`config.mk`:
```
export PLATFORM = ihp-sg13g2
export DESIGN_NAME = tbcm_stream_mux
export DESIGN_NICKNAME = d
export VERILOG_FILES = /design/src/rtl/tbcm_stream_mux.sv
export SDC_FILE = /design/constraint.sdc
export NUM_CORES = 1
export LEC_CHECK = 0
export ABC_CLOCK_PERIOD_IN_PS = 920
export BUFFER_PORTS_ARGS = -buffer_cell sg13g2_buf_2
export CORE_AREA = 30 30 93 96
export DETAILED_ROUTE_END_ITERATION = 8
export DIE_AREA = 0 0 123 126
export PLACE_DENSITY_LB_ADDON = 0.12
export SLEW_MARGIN = 20
export SYNTH_ARGS = -nofsm -noshare
export SYNTH_HDL_FRONTEND = slang
export SYNTH_SLANG_ARGS = --single-unit
```
`constraint.sdc`:
```
create_clock -name i_clk -period 0.92 [get_ports i_clk]
set_input_delay 0.184 -clock i_clk [delete_from_list [all_inputs] [get_ports i_clk]]
set_output_delay 0.184 -clock i_clk [all_outputs]
set_load 0.05 [all_outputs]
```
`src/rtl/tbcm_stream_mux.sv`:
```
// Registered N:1 valid/ready stream multiplexer with packet locking.
// Source chosen by external select (one-hot or binary) or round-robin arbitration.
module tbcm_stream_mux #(
    parameter int  WIDTH       = 2,
    parameter type DATA_TYPE   = logic [WIDTH-1:0],
    parameter int  ENTRIES     = 2,
    parameter int  ARBITRATION = 0,
    parameter int  ONE_HOT     = 1,
    localparam int INDEX_WIDTH  = $clog2(ENTRIES),
    localparam int SELECT_WIDTH = ONE_HOT ? ENTRIES : INDEX_WIDTH
) (
    input  logic                    i_clk,
    input  logic                    i_rst,
    input  logic [SELECT_WIDTH-1:0] i_select,
    input  logic [ENTRIES-1:0]      i_valid,
    output logic [ENTRIES-1:0]      o_ready,
    input  DATA_TYPE                i_data [ENTRIES],
    input  logic [ENTRIES-1:0]      i_last,
    output logic                    o_valid,
    input  logic                    i_ready,
    output DATA_TYPE                o_data,
    output logic                    o_last,
    output logic [ENTRIES-1:0]      o_grant
);

    typedef enum logic {
        IDLE   = 1'b0,
        LOCKED = 1'b1
    } state_t;

    state_t                 state_reg, state_next;
    logic [INDEX_WIDTH-1:0] lock_idx_reg, lock_idx_next;
    logic [INDEX_WIDTH-1:0] ptr_reg, ptr_next;
    logic [ENTRIES-1:0]     grant_reg, grant_next;
    logic                   valid_reg, valid_next;
    DATA_TYPE               data_reg, data_next;
    logic                   last_reg, last_next;

    logic                   idle_found;
    logic [INDEX_WIDTH-1:0] idle_idx;
    logic                   cand_found;
    logic [INDEX_WIDTH-1:0] cand_idx;
    logic                   load;
    logic                   xfer;
    DATA_TYPE               cand_data;
    logic                   cand_last;

    generate
        if (ARBITRATION != 0) begin : g_round_robin
            // rr_idx[gi] is the channel gi positions after the pointer, wrapped at ENTRIES
            logic [ENTRIES-1:0][INDEX_WIDTH-1:0] rr_idx;

            for (genvar gi = 0; gi < ENTRIES; gi++) begin : g_rot
                logic [INDEX_WIDTH:0] sum;
                assign sum = {1'b0, ptr_reg} + (INDEX_WIDTH+1)'(gi);
                assign rr_idx[gi] = (sum >= (INDEX_WIDTH+1)'(ENTRIES))
                                  ? INDEX_WIDTH'(sum - (INDEX_WIDTH+1)'(ENTRIES))
                                  : INDEX_WIDTH'(sum);
            end

            // Scan farthest-first so the nearest valid channel to the pointer wins
            always_comb begin
                idle_found = 1'b0;
                idle_idx   = '0;
                for (int off = ENTRIES - 1; off >= 0; off--) begin
                    if (i_valid[rr_idx[off]]) begin
                        idle_found = 1'b1;
                        idle_idx   = rr_idx[off];
                    end
                end
            end
        end else if (ONE_HOT != 0) begin : g_select_onehot
            always_comb begin
                idle_found = 1'b0;
                idle_idx   = '0;
                for (int k = ENTRIES - 1; k >= 0; k--) begin
                    if (i_select[k]) begin
                        idle_found = 1'b1;
                        idle_idx   = INDEX_WIDTH'(k);
                    end
                end
            end
        end else begin : g_select_binary
            assign idle_found = ({1'b0, i_select} < (SELECT_WIDTH+1)'(ENTRIES));
            assign idle_idx   = INDEX_WIDTH'(i_select);
        end
    endgenerate

    always_comb begin
        cand_found = idle_found;
        cand_idx   = idle_idx;
        if (state_reg == LOCKED) begin
            cand_found = 1'b1;
            cand_idx   = lock_idx_reg;
        end
    end

    assign load = !valid_reg || i_ready;

    generate
        for (genvar gi = 0; gi < ENTRIES; gi++) begin : g_ready
            assign o_ready[gi] = !i_rst && load && cand_found
                               && (cand_idx == INDEX_WIDTH'(gi));
        end
    endgenerate

    assign xfer      = |(o_ready & i_valid);
    assign cand_data = i_data[cand_idx];
    assign cand_last = i_last[cand_idx];

    always_comb begin
        state_next    = state_reg;
        lock_idx_next = lock_idx_reg;
        ptr_next      = ptr_reg;
        grant_next    = grant_reg;
        valid_next    = valid_reg;
        data_next     = data_reg;
        last_next     = last_reg;
        if (xfer) begin
            valid_next = 1'b1;
            data_next  = cand_data;
            last_next  = cand_last;
            if (cand_last) begin
                state_next = IDLE;
                grant_next = '0;
                if (ARBITRATION != 0) begin
                    ptr_next = (cand_idx == INDEX_WIDTH'(ENTRIES - 1))
                             ? '0 : cand_idx + INDEX_WIDTH'(1);
                end
            end else begin
                state_next    = LOCKED;
                lock_idx_next = cand_idx;
                grant_next    = ENTRIES'(1) << cand_idx;
            end
        end else if (load) begin
            // Register drained with nothing to replace it
            valid_next = 1'b0;
        end
    end

    always_ff @(posedge i_clk or posedge i_rst) begin
        if (i_rst) begin
            state_reg    <= IDLE;
            lock_idx_reg <= '0;
            ptr_reg      <= '0;
            grant_reg    <= '0;
            valid_reg    <= 1'b0;
            data_reg     <= '0;
            last_reg     <= 1'b0;
        end else begin
            state_reg    <= state_next;
            lock_idx_reg <= lock_idx_next;
            ptr_reg      <= ptr_next;
            grant_reg    <= grant_next;
            valid_reg    <= valid_next;
            data_reg     <= data_next;
            last_reg     <= last_next;
        end
    end

    assign o_valid = valid_reg;
    assign o_data  = data_reg;
    assign o_last  = last_reg;
    assign o_grant = grant_reg;

endmodule

```
`ihp-sg13g2_excerpts/config.mk`:
```
# Excerpt of ihp-sg13g2/config.mk
# The design's config.mk overrides what is set with ?=.
export DONT_USE_CELLS += \
sg13g2_lgcp_1 \
sg13g2_sighold \
sg13g2_slgcp_1 \
sg13g2_dfrbp_2
export MIN_ROUTING_LAYER    ?= Metal2
export MAX_ROUTING_LAYER    ?= Metal5
```
`ihp-sg13g2_excerpts/tech.lef`:
```
# Excerpt of ihp-sg13g2/lef/sg13g2_tech.lef
LAYER Metal1
  TYPE ROUTING ;
  DIRECTION HORIZONTAL ;
  PITCH 0.42 ;
  WIDTH 0.16 ;
END Metal1
LAYER Metal2
  TYPE ROUTING ;
  DIRECTION VERTICAL ;
  PITCH 0.48 ;
  WIDTH 0.20 ;
END Metal2
LAYER Metal3
  TYPE ROUTING ;
  DIRECTION HORIZONTAL ;
  PITCH 0.42 ;
  WIDTH 0.20 ;
END Metal3
LAYER Metal4
  TYPE ROUTING ;
  DIRECTION VERTICAL ;
  PITCH 0.48 ;
  WIDTH 0.20 ;
END Metal4
LAYER Metal5
  TYPE ROUTING ;
  DIRECTION HORIZONTAL ;
  PITCH 0.42 ;
  WIDTH 0.20 ;
END Metal5
# Excerpt of ihp-sg13g2/lef/sg13g2_stdcell.lef
SITE CoreSite
  CLASS CORE ;
  SIZE 0.48 BY 3.78 ;
END CoreSite
```
`ihp-sg13g2_excerpts/setRC.tcl`:
```
# Excerpt of ihp-sg13g2/setRC.tcl
# kohm/um and pF/um, for estimates until the routed wires are extracted.
set_layer_rc -layer Metal2 -resistance 2.53519E-03 -capacitance 1.69121E-04
set_layer_rc -layer Metal3 -resistance 1.54329E-03 -capacitance 1.82832E-04
set_layer_rc -layer Metal4 -resistance 6.31424E-04 -capacitance 1.66454E-04
set_layer_rc -layer Metal5 -resistance 6.84051E-04 -capacitance 8.57431E-05
set_wire_rc -signal -resistance 2.07259E-03 -capacitance 1.73072E-04
set_wire_rc -clock -resistance 2.48603E-03 -capacitance 1.44812E-04
```
`ihp-sg13g2_excerpts/cells.lib`:
```
/* An excerpt, not the whole library; the values are those that the flow read. Cells: for some kinds
   of gate, the type with the most instances after synthesis of the first run. Some cells of the
   worst setup path after synthesis of the first run are included. Some of that path's arcs have
   their delay table, with only the index points near the path's slews and loads. Further tables are
   examples, with their first few index points only. Other cells, attributes and tables are omitted.
   */
/* ihp-sg13g2/lib/sg13g2_stdcell_typ_1p20V_25C.lib */
library (sg13g2_stdcell_typ_1p20V_25C) {
  delay_model : table_lookup;
  capacitive_load_unit (1,pf);
  leakage_power_unit : "1pW";
  time_unit : "1ns";
  voltage_unit : "1V";
  input_threshold_pct_fall : 50;
  input_threshold_pct_rise : 50;
  nom_temperature : 25;
  nom_voltage : 1.2;
  output_threshold_pct_fall : 50;
  output_threshold_pct_rise : 50;
  slew_lower_threshold_pct_fall : 20;
  slew_lower_threshold_pct_rise : 20;
  slew_upper_threshold_pct_fall : 80;
  slew_upper_threshold_pct_rise : 80;
  operating_conditions (sg13g2_stdcell_typ_1p20V_25C) {
    process : 1;
    temperature : 25;
    voltage : 1.2;
  }
  power_lut_template (POWER_7x7ds1) {
    variable_1 : input_transition_time;
    variable_2 : total_output_net_capacitance;
  }
  lu_table_template (TIMING_DELAY_7x7ds1) {
    variable_1 : input_net_transition;
    variable_2 : total_output_net_capacitance;
  }
  power_lut_template (passive_POWER_7x1ds1) {
    variable_1 : input_transition_time;
  }
  cell (sg13g2_dfrbpq_1) {
    area : 48.9888;
    cell_leakage_power : 510.516;
    pin (Q) {
      direction : "output";
      function : "IQ";
      timing () {
        related_pin : "CLK";
        timing_sense : non_unate;
        timing_type : rising_edge;
        cell_fall (TIMING_DELAY_7x7ds1) {
          index_1 ("0.0186, 0.0966");
          index_2 ("0.039, 0.0648");
          values ( \
            "0.243731, 0.300859", \
            "0.281603, 0.338701" \
          );
        }
      }
    }
    pin (CLK) {
      direction : "input";
      capacitance : 0.00276968;
      internal_power () {
        rise_power (passive_POWER_7x1ds1) {
          index_1 ("0.0186, 0.0966, 0.174");
          values ( \
            "0.0110468, 0.0106605, 0.0106869" \
          );
        }
      }
    }
    pin (D) {
      direction : "input";
      capacitance : 0.00141962;
    }
    pin (RESET_B) {
      direction : "input";
      capacitance : 0.00508666;
    }
    ff (IQ,IQN) {
      clear : "RESET_B'";
      clocked_on : "CLK";
      next_state : "D";
    }
  }
  cell (sg13g2_inv_1) {
    area : 5.4432;
    cell_leakage_power : 63.0032;
    pin (Y) {
      direction : "output";
      function : "!(A)";
    }
    pin (A) {
      direction : "input";
      capacitance : 0.00286745;
    }
  }
  cell (sg13g2_mux2_1) {
    area : 18.144;
    cell_leakage_power : 246.339;
    pin (X) {
      direction : "output";
      function : "(!S*A0)+(S*A1)";
      internal_power () {
        related_pin : "S";
        rise_power (POWER_7x7ds1) {
          index_1 ("0.0186, 0.0966, 0.174");
          index_2 ("0.001, 0.0234");
          values ( \
            "0.00907677, 0.00945737", \
            "0.00898543, 0.00934673", \
            "0.00895423, 0.00924473" \
          );
        }
      }
    }
    pin (A0) {
      direction : "input";
      capacitance : 0.00278055;
    }
    pin (A1) {
      direction : "input";
      capacitance : 0.00288461;
    }
    pin (S) {
      direction : "input";
      capacitance : 0.00505031;
    }
  }
  cell (sg13g2_nor2_1) {
    area : 7.2576;
    pin (Y) {
      direction : "output";
      function : "!(A+B)";
      timing () {
        related_pin : "A";
        timing_sense : negative_unate;
        timing_type : combinational;
        cell_rise (TIMING_DELAY_7x7ds1) {
          index_1 ("0.0186, 0.0966, 0.174");
          index_2 ("0.039, 0.0648, 0.108");
          values ( \
            "0.262696, 0.410879, 0.65908", \
            "0.294121, 0.442904, 0.691418", \
            "0.322426, 0.471306, 0.720053" \
          );
        }
      }
    }
    pin (A) {
      direction : "input";
      capacitance : 0.00304068;
    }
    pin (B) {
      direction : "input";
      capacitance : 0.00291906;
    }
  }
  cell (sg13g2_nor2b_1) {
    area : 9.072;
    pin (Y) {
      direction : "output";
      function : "!(A+!B_N)";
      timing () {
        related_pin : "B_N";
        timing_sense : positive_unate;
        timing_type : combinational;
        cell_fall (TIMING_DELAY_7x7ds1) {
          index_1 ("0.0186, 0.0966, 0.174");
          index_2 ("0.001, 0.0234");
          values ( \
            "0.0589287, 0.112919", \
            "0.0923238, 0.147495", \
            "0.113054, 0.169206" \
          );
        }
      }
    }
    pin (A) {
      direction : "input";
      capacitance : 0.00292348;
    }
    pin (B_N) {
      direction : "input";
      capacitance : 0.00226593;
    }
  }
  cell (sg13g2_or3_1) {
    area : 12.7008;
    pin (X) {
      direction : "output";
      function : "(A+B+C)";
      timing () {
        related_pin : "C";
        timing_sense : positive_unate;
        timing_type : combinational;
        cell_fall (TIMING_DELAY_7x7ds1) {
          index_1 ("0.0186, 0.0966");
          index_2 ("0.001, 0.0234, 0.039");
          values ( \
            "0.11264, 0.18736, 0.225768", \
            "0.141305, 0.216676, 0.254781" \
          );
        }
      }
    }
    pin (A) {
      direction : "input";
      capacitance : 0.00259423;
    }
    pin (B) {
      direction : "input";
      capacitance : 0.00252763;
    }
    pin (C) {
      direction : "input";
      capacitance : 0.00240308;
    }
  }
}
```
* Cells and area after synthesis of the first run, for the excerpt's cell types
** Cells by type
- mux2_1 :: number 10, total area 181.4 um2
- dfrbpq_1 :: number 8, total area 391.9 um2
- inv_1 :: number 4, total area 21.8 um2
- nor2_1 :: number 3, total area 21.8 um2
- nor2b_1 :: number 2, total area 18.1 um2
- or3_1 :: number 1, total area 12.7 um2
- other types (14) :: number 22, total area 235.8 um2
- total :: number 50, total area 883.6 um2

* Cell delays on the worst setup path before layout of the first run
Ideal clock, no wire load.
** Launch
- Path kind :: register to output
- Launch clock arrival :: 0.0000 ns
** Arc by arc
- dfrbpq_1 :: timing arc CLK to Q, transitions rise to fall, slew at the input 0.0000 ns, output load 0.0522 pF, cell delay 0.2640 ns, output arrival 0.2640 ns
- nor2b_1 :: timing arc B_N to Y, transitions fall to fall, slew at the input 0.1645 ns, output load 0.0076 pF, cell delay 0.1270 ns, output arrival 0.3911 ns
- or3_1 :: timing arc C to X, transitions fall to fall, slew at the input 0.0411 ns, output load 0.0114 pF, cell delay 0.1558 ns, output arrival 0.5468 ns
- nor2_1 :: timing arc A to Y, transitions fall to rise, slew at the input 0.0595 ns, output load 0.0500 pF, cell delay 0.3425 ns, output arrival 0.8893 ns
** At the end point
- Arrival :: 0.8893 ns
- Data required time :: 0.7360 ns
- Path slack :: -0.1533 ns

==> impl_metrics.env, run 1 <==
export IMPL_avgSynthCellArea_sq_um=17.7
export IMPL_nets=109
export IMPL_grt_max_degree=9
export IMPL_design_area_sq_um=1360
export IMPL_viasPerCell=4.87
export IMPL_power_density_nw_per_um2=1460
export IMPL_syn_inst=50
export IMPL_worstPathCellList="buf_2 -> nand2_2 -> o21ai_1 -> buf_2 -> nor2_2 -> buf_8"
export IMPL_dpl_cell_area_sq_um=1180
export IMPL_vias=463
export IMPL_post_dp_hpwl_mm=1.83
export IMPL_dr_pass1_iters=2
export IMPL_io_buffers=20
export IMPL_fin_ws_ps=-111
export IMPL_regArea_sq_um=396
export IMPL_remaining_drc_errors=0
export IMPL_yosysTopAreaCell="dfrbpq_1"
export IMPL_r2r_end="o_data[1]"
export IMPL_relSlewSlack=0.908
export IMPL_yosysWarnings=1
export IMPL_cts_hold_buffers=0
export IMPL_crit_top_cell="buf_2"
export IMPL_pin_count=21
export IMPL_overflow=0
export IMPL_clkSinkCount=8
export IMPL_hold_start="i_last[1]"
export IMPL_setup_worst_path_start_class="flip-flop"
export IMPL_reg2reg_from="state_reg"
export IMPL_die_x_microns=123
export IMPL_p_leak_nw=174
export IMPL_root_buffer="buf_2"
export IMPL_wl_metal3_mm=1.03
export IMPL_dieArea_sq_um=15500
export IMPL_holdPathStages=4
export IMPL_worst_pin_slew_ps=231
export IMPL_numCtsBuffers=3
export IMPL_fin_skew_ps=3.39
export IMPL_tns_ps=-837
export IMPL_clk_pin_slew_ps=50
export IMPL_grt_util_all_layers=0.0209
export IMPL_reg2reg_slack_ps=-110
export IMPL_cp_arrival_ps=850
export IMPL_coreArea_sq_um=4010
export IMPL_min_period_ps=1030
export IMPL_outcome="complete, but fails checks"
export IMPL_hold_viol=0
export IMPL_fillers=276
export IMPL_syn2layout_area_growth_pct=53.6
export IMPL_rsz0062_at_grt="yes"
export IMPL_drive_above_1_share=0.432
export IMPL_routabilityCongestion=0.500
export IMPL_clock_fmax_ghz=0.970
export IMPL_synth_top_area_share=0.444
export IMPL_path_class="flip-flop to primary output"
export IMPL_grt_pass1_vias=525
export IMPL_tapCellCount=0
export IMPL_initialDrtViolationCount=10
export IMPL_clockBufferDepth=2
export IMPL_instances_no_fill=95
export IMPL_wl_per_cell_microns=23.7
export IMPL_setup_viol=10
export IMPL_finalMaxSlewViolations=0
export IMPL_crit_path_end_kind="primary output"
export IMPL_seq_area_frac_synth=0.444
export IMPL_syn_num_nets=63
export IMPL_initial_core_util=0.220
export IMPL_cts_tree="done"
export IMPL_antenna_found_initial=0
export IMPL_insertion_delay_ps=160
export IMPL_routed_wl_mm=2.25
export IMPL_dp_cells=85
export IMPL_crit_required_ps=740
export IMPL_maxCapViolCount=0
export IMPL_multi_input_area_sq_um=452
export IMPL_crit_path_max_fanout=4
export IMPL_drv_fanout=0
export IMPL_fin_crit_sh=1.12
export IMPL_violations="setup timing"
export IMPL_rows=17
export IMPL_hold_path_class="input port to flip-flop"
export IMPL_critPathMaxStageDelay_ps=230
export IMPL_synth_seq_cells=8
export IMPL_hold_end="o_grant[1]"
export IMPL_dr_wl_metal4_microns=0
export IMPL_rr_worst_depth=7
export IMPL_chipHeight_microns=126
export IMPL_ir_worst_vdd_mv=6.65
export IMPL_synthTopCellsByArea="dfrbpq_1, mux2_1, nand4_1"
export IMPL_grt_first_pass_wirelength_mm=3.41
export IMPL_synth_area_sq_um=884
export IMPL_ys_types=20
export IMPL_fin_util=0.338
export IMPL_cp_slowest_cell="dfrbpq_2"
export IMPL_n_antenna_cell=0
export IMPL_ant_nets=0
export IMPL_metal2_length_mm=1.22
export IMPL_cts_max_level=1
==> per-layer routing <==
metal	vias up	part of all wire	track usage
Metal5	-	0	0
Metal4	0	0	0
Metal3	0	0.46	0.0347
Metal2	196	0.54	0.0508
Metal1	267	-	-
==> timing repair <==
action / in CTS / in global routing
setup endpoints to repair: 10 / 10
gates resized for setup: 9 / 7
pin swaps: 8 / 5
setup buffers: 5 / 1
==> layout by cell type (no fill, tap or decap), drive strengths merged <==
cell	n
inv	4
dfrbpq	8
nand4	3
nor2	3
mux2	10
nand2b	3
o21ai	3
a21oi	1
buf	47
a22oi	1
or2	2
nand3	1
nand2	2
nor2b	2
and2	2
or3	1
nor3	2
==> worst max path at each step <==
stage,startpoint,end,slack (ps),cells past startpoint
floorplan,o_valid,o_data[0],-40,4
global placement,i_select[0],o_data[1],-120,6
detailed placement,i_select[0],state_reg,-140,6
CTS,state_reg,o_last,-130,7
global route,state_reg,o_ready[0],-180,6
finish,state_reg,o_ready[0],-110,6
==> critical path: cells and delay by family, from the launching register on <==
kind | cells | cell delay, ps
AOI/OAI and AO/OA | 1 | 70
DFF | 1 | 230
buffers and inverters | 3 | 300
and+or+nand+nor | 2 | 90
==> cell usage after synthesis <==
library cell and number:
mux2_1 10, dfrbpq_1 8, inv_1 4, nand4_1 3, nor2_1 3, o21ai_1 3, and2_1 2, nand2_1 2
nand2b_1 2, nor2b_1 2, or2_1 2, a21oi_2 1, a22oi_1 1, buf_2 1, buf_8 1, nand2b_2 1
nand3_1 1, nor3_1 1, nor3_2 1, or3_1 1
==> report_power, final <==
group | switching (mW) | internal [mW]
clock network | 0.0801 | 0.0767
registers | 0.0643 | 0.672
logic | 0.505 | 0.585
total | 0.650 | 1.33
==> final cells by class <==
cell class	count	area share
timing repair buffer	43	0.334
inverter	4	0.0160
sequential	8	0.291
multi-input combinational	36	0.333
clock buffer	4	0.0254
==> cell families (layout without fill, tap and decap cells) <==
kind of cell / after synthesis / in the layout / synth area share
multiplexers: 10 / 10 / 0.205
flip-flops: 8 / 8 / 0.444
buffers and inverters: 6 / 51 / 0.0616
AND/OR/NAND/NOR: 21 / 21 / 0.230
AO/OA/AOI/OAI: 5 / 5 / 0.0595
==> stage by stage <==
step           setup slack, ps  total power [mW]  hold slack (ps)
6_report                  -111              1.98              260
3_5_place_dp              -138              1.63              290
4_1_cts                   -129              1.89              267
3_3_place_gp              -118              1.63              292
2_1_floorplan            -41.1              1.36              289
5_1_grt                   -176              2.09              269
(Power assumes the default switching activity.)
==> inputs of run 2 (changes only) <==
--- a/config.mk
+++ b/config.mk
@@ -5,12 +5,13 @@
 export SDC_FILE = /design/constraint.sdc
 export NUM_CORES = 1
 export LEC_CHECK = 0
-export ABC_CLOCK_PERIOD_IN_PS = 920
+export ABC_CLOCK_PERIOD_IN_PS = 1300
 export BUFFER_PORTS_ARGS = -buffer_cell sg13g2_buf_2
 export CORE_AREA = 30 30 93 96
 export DETAILED_ROUTE_END_ITERATION = 8
 export DIE_AREA = 0 0 123 126
 export PLACE_DENSITY_LB_ADDON = 0.12
+export SKIP_CTS_REPAIR_TIMING = 1
 export SLEW_MARGIN = 20
 export SYNTH_ARGS = -nofsm -noshare
 export SYNTH_HDL_FRONTEND = slang
==> constraint.sdc (replaced) <==
create_clock -name i_clk -period 1.3 [get_ports i_clk]
set_input_delay 0.26 -clock i_clk [delete_from_list [all_inputs] [get_ports i_clk]]
set_output_delay 0.26 -clock i_clk [all_outputs]
set_load 0.05 [all_outputs]
==> impl_metrics.env, run 2 (same netlist as run 1, synthesis figures left out) <==
export IMPL_cts_tree="done"
export IMPL_reg2reg_from="state_reg"
export IMPL_regArea_sq_um=392
export IMPL_n_antenna_cell=0
export IMPL_setup_viol=0
export IMPL_r2r_end="o_last"
export IMPL_cp_slowest_cell="dfrbpq_1"
export IMPL_overflow=0
export IMPL_syn2layout_area_growth_pct=22.4
export IMPL_coreArea_sq_um=4010
export IMPL_finalMaxSlewViolations=0
export IMPL_multi_input_area_sq_um=445
export IMPL_rr_worst_depth=5
export IMPL_root_buffer="buf_2"
export IMPL_fin_crit_sh=0.914
export IMPL_initialDrtViolationCount=7
export IMPL_io_buffers=20
export IMPL_p_leak_nw=185
export IMPL_clockBufferDepth=2
export IMPL_clock_fmax_ghz=0.841
export IMPL_mostFrequentLayoutCells="buf_2, mux2_1, dfrbpq_1"
export IMPL_relSlewSlack=0.908
export IMPL_worst_pin_slew_ps=231
export IMPL_routabilityCongestion=0.501
export IMPL_grt_first_pass_wirelength_mm=3.12
export IMPL_rows=17
export IMPL_crit_required_ps=1040
export IMPL_nets=88
export IMPL_initial_core_util=0.220
export IMPL_clkSinkCount=8
export IMPL_crit_family="simple AND/OR/NAND/NOR gates"
export IMPL_rsz0062_at_grt="no"
export IMPL_worstPathCellList="nor3_2 -> or3_1 -> nor2_1 -> buf_2"
export IMPL_layout_commonest_cell="buf_2"
export IMPL_numCtsBuffers=3
export IMPL_cp_arrival_ps=930
export IMPL_chipHeight_microns=126
export IMPL_tns_ps=0
export IMPL_hold_end="o_grant[1]"
export IMPL_setup_worst_path_start_class="flip-flop"
export IMPL_tapCellCount=0
export IMPL_outcome="complete, no violations"
export IMPL_power_density_nw_per_um2=1070
export IMPL_dieArea_sq_um=15500
export IMPL_hold_viol=0
export IMPL_ant_nets=0
export IMPL_fillers=296
export IMPL_die_x_microns=123
export IMPL_fin_skew_ps=8.50
export IMPL_crit_path_end_kind="primary output"
export IMPL_viasPerCell=5.34
export IMPL_crit_path_max_fanout=7
export IMPL_dr_pass1_iters=4
export IMPL_path_buf_inv=1
export IMPL_hold_start="i_valid[1]"
export IMPL_insertion_delay_ps=150
export IMPL_holdPathStages=3
export IMPL_min_period_ps=1190
export IMPL_power_mw=1.15
export IMPL_holdWs_ps=302
export IMPL_critPathMaxStageDelay_ps=260
export IMPL_vias=390
export IMPL_drive_above_1_share=0.370
export IMPL_pin_count=21
export IMPL_antenna_found_initial=0
export IMPL_path_class="flip-flop to primary output"
export IMPL_maxCapViolCount=0
export IMPL_wl_per_cell_microns=27.3
export IMPL_drv_fanout=0
export IMPL_grt_max_degree=9
export IMPL_remaining_drc_errors=0
export IMPL_grt_pass1_vias=450
export IMPL_hold_path_class="input port to flip-flop"
export IMPL_clk_pin_slew_ps=60
export IMPL_grt_util_all_layers=0.0192
export IMPL_ir_worst_vdd_mv=2.31
export IMPL_routed_wl_mm=2.00
export IMPL_reg2reg_slack_ps=160
export IMPL_cts_max_level=1
## run 2: worst max-delay path by stage
| stage | startpoint | slack [ps] | endpoint | depth (start not counted) |
|---|---|---|---|---|
| 3_3_place_gp | i_select[0] | 120 | o_last | 6 |
| 3_5_place_dp | i_select[0] | 110 | o_last | 6 |
| 4_1_cts | state_reg | 60 | o_ready[1] | 4 |
| 5_1_grt | state_reg | 7 | o_ready[0] | 4 |
| 2_1_floorplan | o_valid | 150 | o_ready[0] | 3 |
| 6_report | state_reg | 110 | o_ready[0] | 4 |
## run 2: stage by stage
step	instance area (sq um)	util	std cells	setup slack [ps]
6_report	1080	0.270	73	112
4_1_cts	1070	0.268	73	59.4
2_1_floorplan	884	-	50	151
3_5_place_dp	1050	0.261	70	105
5_1_grt	1080	0.270	73	7.13
3_3_place_gp	1050	0.261	70	121
## run 2: per-layer routing
metal / share of wire / global-route usage / routed length, microns / vias to the layer above
Metal3: 0.55 / 0.0392 / 1100 / 2
Metal2: 0.45 / 0.0370 / 895 / 164
Metal4: 0.0020 / 0 / 4 / 0
Metal1: - / - / - / 224
Metal5: 0 / 0 / 0 / -
## run 2: power by group
group          internal (mW)  switching [mW]
sequential             0.470          0.0460
clock                 0.0457          0.0539
combinational          0.231           0.306
## run 2: worst min-delay path: stages
cell and delay (ps):
buf_2 80, nand4_1 50, o21ai_1 40
## run 2: area by class of cell
cell class                      instances  share of cell area
Clock buffer                            3              0.0252
Sequential cell                         8               0.362
Multi-Input combinational cell         36               0.411
Timing Repair Buffer                   22               0.181
Inverter                                4              0.0201
==> inputs of run 3 (changes only) <==
--- a/config.mk
+++ b/config.mk
@@ -6,7 +6,7 @@
 export NUM_CORES = 1
 export LEC_CHECK = 0
 export ABC_CLOCK_PERIOD_IN_PS = 1300
-export BUFFER_PORTS_ARGS = -buffer_cell sg13g2_buf_2
+export BUFFER_PORTS_ARGS = -buffer_cell sg13g2_buf_4
 export CORE_AREA = 30 30 93 96
 export DETAILED_ROUTE_END_ITERATION = 8
 export DIE_AREA = 0 0 123 126
@@ -16,3 +16,4 @@
 export SYNTH_ARGS = -nofsm -noshare
 export SYNTH_HDL_FRONTEND = slang
 export SYNTH_SLANG_ARGS = --single-unit
+export TNS_END_PERCENT = 1
==> impl_metrics.env, run 3 (same netlist as run 1, synthesis figures left out) <==
export IMPL_outcome="complete, no violations"
export IMPL_layout_commonest_cell="buf_4"
export IMPL_hold_path_class="input port to flip-flop"
export IMPL_io_buffers=20
export IMPL_tapCellCount=0
export IMPL_grt_max_degree=9
export IMPL_hold_start="i_valid[1]"
export IMPL_routed_wl_mm=2.09
export IMPL_wl_per_cell_microns=28.7
export IMPL_die_x_microns=123
export IMPL_chipHeight_microns=126
export IMPL_grt_first_pass_wirelength_mm=3.24
export IMPL_cp_arrival_ps=950
export IMPL_cts_max_level=1
export IMPL_hold_end="o_grant[1]"
export IMPL_n_antenna_cell=0
export IMPL_tns_ps=0
export IMPL_clockBufferDepth=2
export IMPL_insertion_delay_ps=150
export IMPL_antenna_found_initial=0
export IMPL_initialDrtViolationCount=7
export IMPL_setup_viol=0
export IMPL_clockPowerShare=0.085
export IMPL_crit_path_end_kind="primary output"
export IMPL_finalMaxSlewViolations=0
export IMPL_setup_worst_path_start_class="flip-flop"
export IMPL_ant_nets=0
export IMPL_min_period_ps=1210
export IMPL_holdPathStages=3
export IMPL_cts_tree="done"
export IMPL_relSlewSlack=0.908
export IMPL_multi_input_area_sq_um=445
export IMPL_post_dp_hpwl_mm=1.75
export IMPL_mostFrequentLayoutCells="buf_4, mux2_1, dfrbpq_1"
export IMPL_initial_core_util=0.220
export IMPL_drive_above_1_share=0.397
export IMPL_combPwrFrac=0.499
export IMPL_pwr_share_seq=0.416
export IMPL_path_class="flip-flop to primary output"
export IMPL_remaining_drc_errors=0
export IMPL_reg2reg_from="state_reg"
export IMPL_p_leak_nw=184
export IMPL_clock_fmax_ghz=0.824
export IMPL_maxCapViolCount=0
export IMPL_routabilityCongestion=0.504
export IMPL_rows=17
export IMPL_syn2layout_area_growth_pct=35.1
export IMPL_coreArea_sq_um=4010
export IMPL_clk_pin_slew_ps=50
export IMPL_drv_fanout=0
export IMPL_vias=407
export IMPL_p_int_mw=0.803
export IMPL_dieArea_sq_um=15500
export IMPL_hold_viol=0
export IMPL_grt_pass1_vias=477
export IMPL_root_buffer="buf_2"
export IMPL_pin_count=21
export IMPL_numCtsBuffers=3
export IMPL_grt_util_all_layers=0.0200
export IMPL_ir_worst_vdd_mv=4.08
export IMPL_startpoint="state_reg"
export IMPL_reg2reg_slack_ps=200
export IMPL_fin_crit_sh=0.934
export IMPL_clkSinkCount=8
export IMPL_viasPerCell=5.58
export IMPL_crit_required_ps=1040
export IMPL_nets=88
export IMPL_rr_worst_depth=5
export IMPL_power_mw=1.22
export IMPL_power_density_nw_per_um2=1020
export IMPL_dr_pass1_iters=4
export IMPL_fillers=273
export IMPL_p_sw_mw=0.416
export IMPL_regArea_sq_um=392
export IMPL_crit_path_max_fanout=8
export IMPL_r2r_end="o_grant[0]"
export IMPL_overflow=0
export IMPL_worst_pin_slew_ps=231
export IMPL_swShare=0.341
export IMPL_rsz0062_at_grt="no"
export IMPL_fin_skew_ps=2.65
run 3: cell types whose count changed in the layout (fill, tap and decap cells not counted):
cell / before / now
buf_1: 2 / 0
buf_2: 23 / 5
buf_4: 0 / 20
run 3: layout make-up:
| cell class | instances | area share |
|---|---|---|
| multi-input cells | 36 | 0.372 |
| flip-flops and latches | 8 | 0.328 |
| repair buffers | 22 | 0.258 |
| clock buffers | 3 | 0.0228 |
| inverters | 4 | 0.0182 |
run 3: worst max path at each step:
stage,end,slack (ps)
after floorplan,o_ready[0],150
after global placement,o_data[0],130
after detailed placement,state_reg,120
after CTS,o_ready[1],-30
after global routing,o_ready[0],10
final,o_ready[0],90
run 3: critical path, cell delays in order, from the launching register on:
cell	delay [ps]
dfrbpq_1	200
buf_2	120
nor3_2	60
or3_1	190
nor2_1	80
buf_4	140
run 3: metal layers:
layer	vias up	part of all wire	GRT usage	wire, microns
Metal5	-	0	0	0
Metal4	0	0.0033	0	7
Metal3	2	0.53	0.0385	1120
Metal2	181	0.46	0.0415	969
Metal1	224	-	-	-
run 3: power groups by stage:
stage | registers, mW | logic (mW) | clock network, mW
finish | 0.507 | 0.609 | 0.104
global route | 0.516 | 0.654 | 0.122
CTS | 0.510 | 0.617 | 0.108
detailed placement | 0.514 | 0.617 | 0
global placement | 0.514 | 0.617 | 0
floorplan | 0.637 | 0.321 | 0
run 3: metrics by stage:
stage	hold slack, ps	setup WS (ps)	utilization	cell area (sq um)	cells
6_report	294	86.3	0.298	1190	73
2_1_floorplan	356	151	-	884	50
3_3_place_gp	297	125	0.289	1160	70
5_1_grt	275	10.3	0.298	1190	73
4_1_cts	285	-26.4	0.295	1180	73
3_5_place_dp	300	120	0.289	1160	70
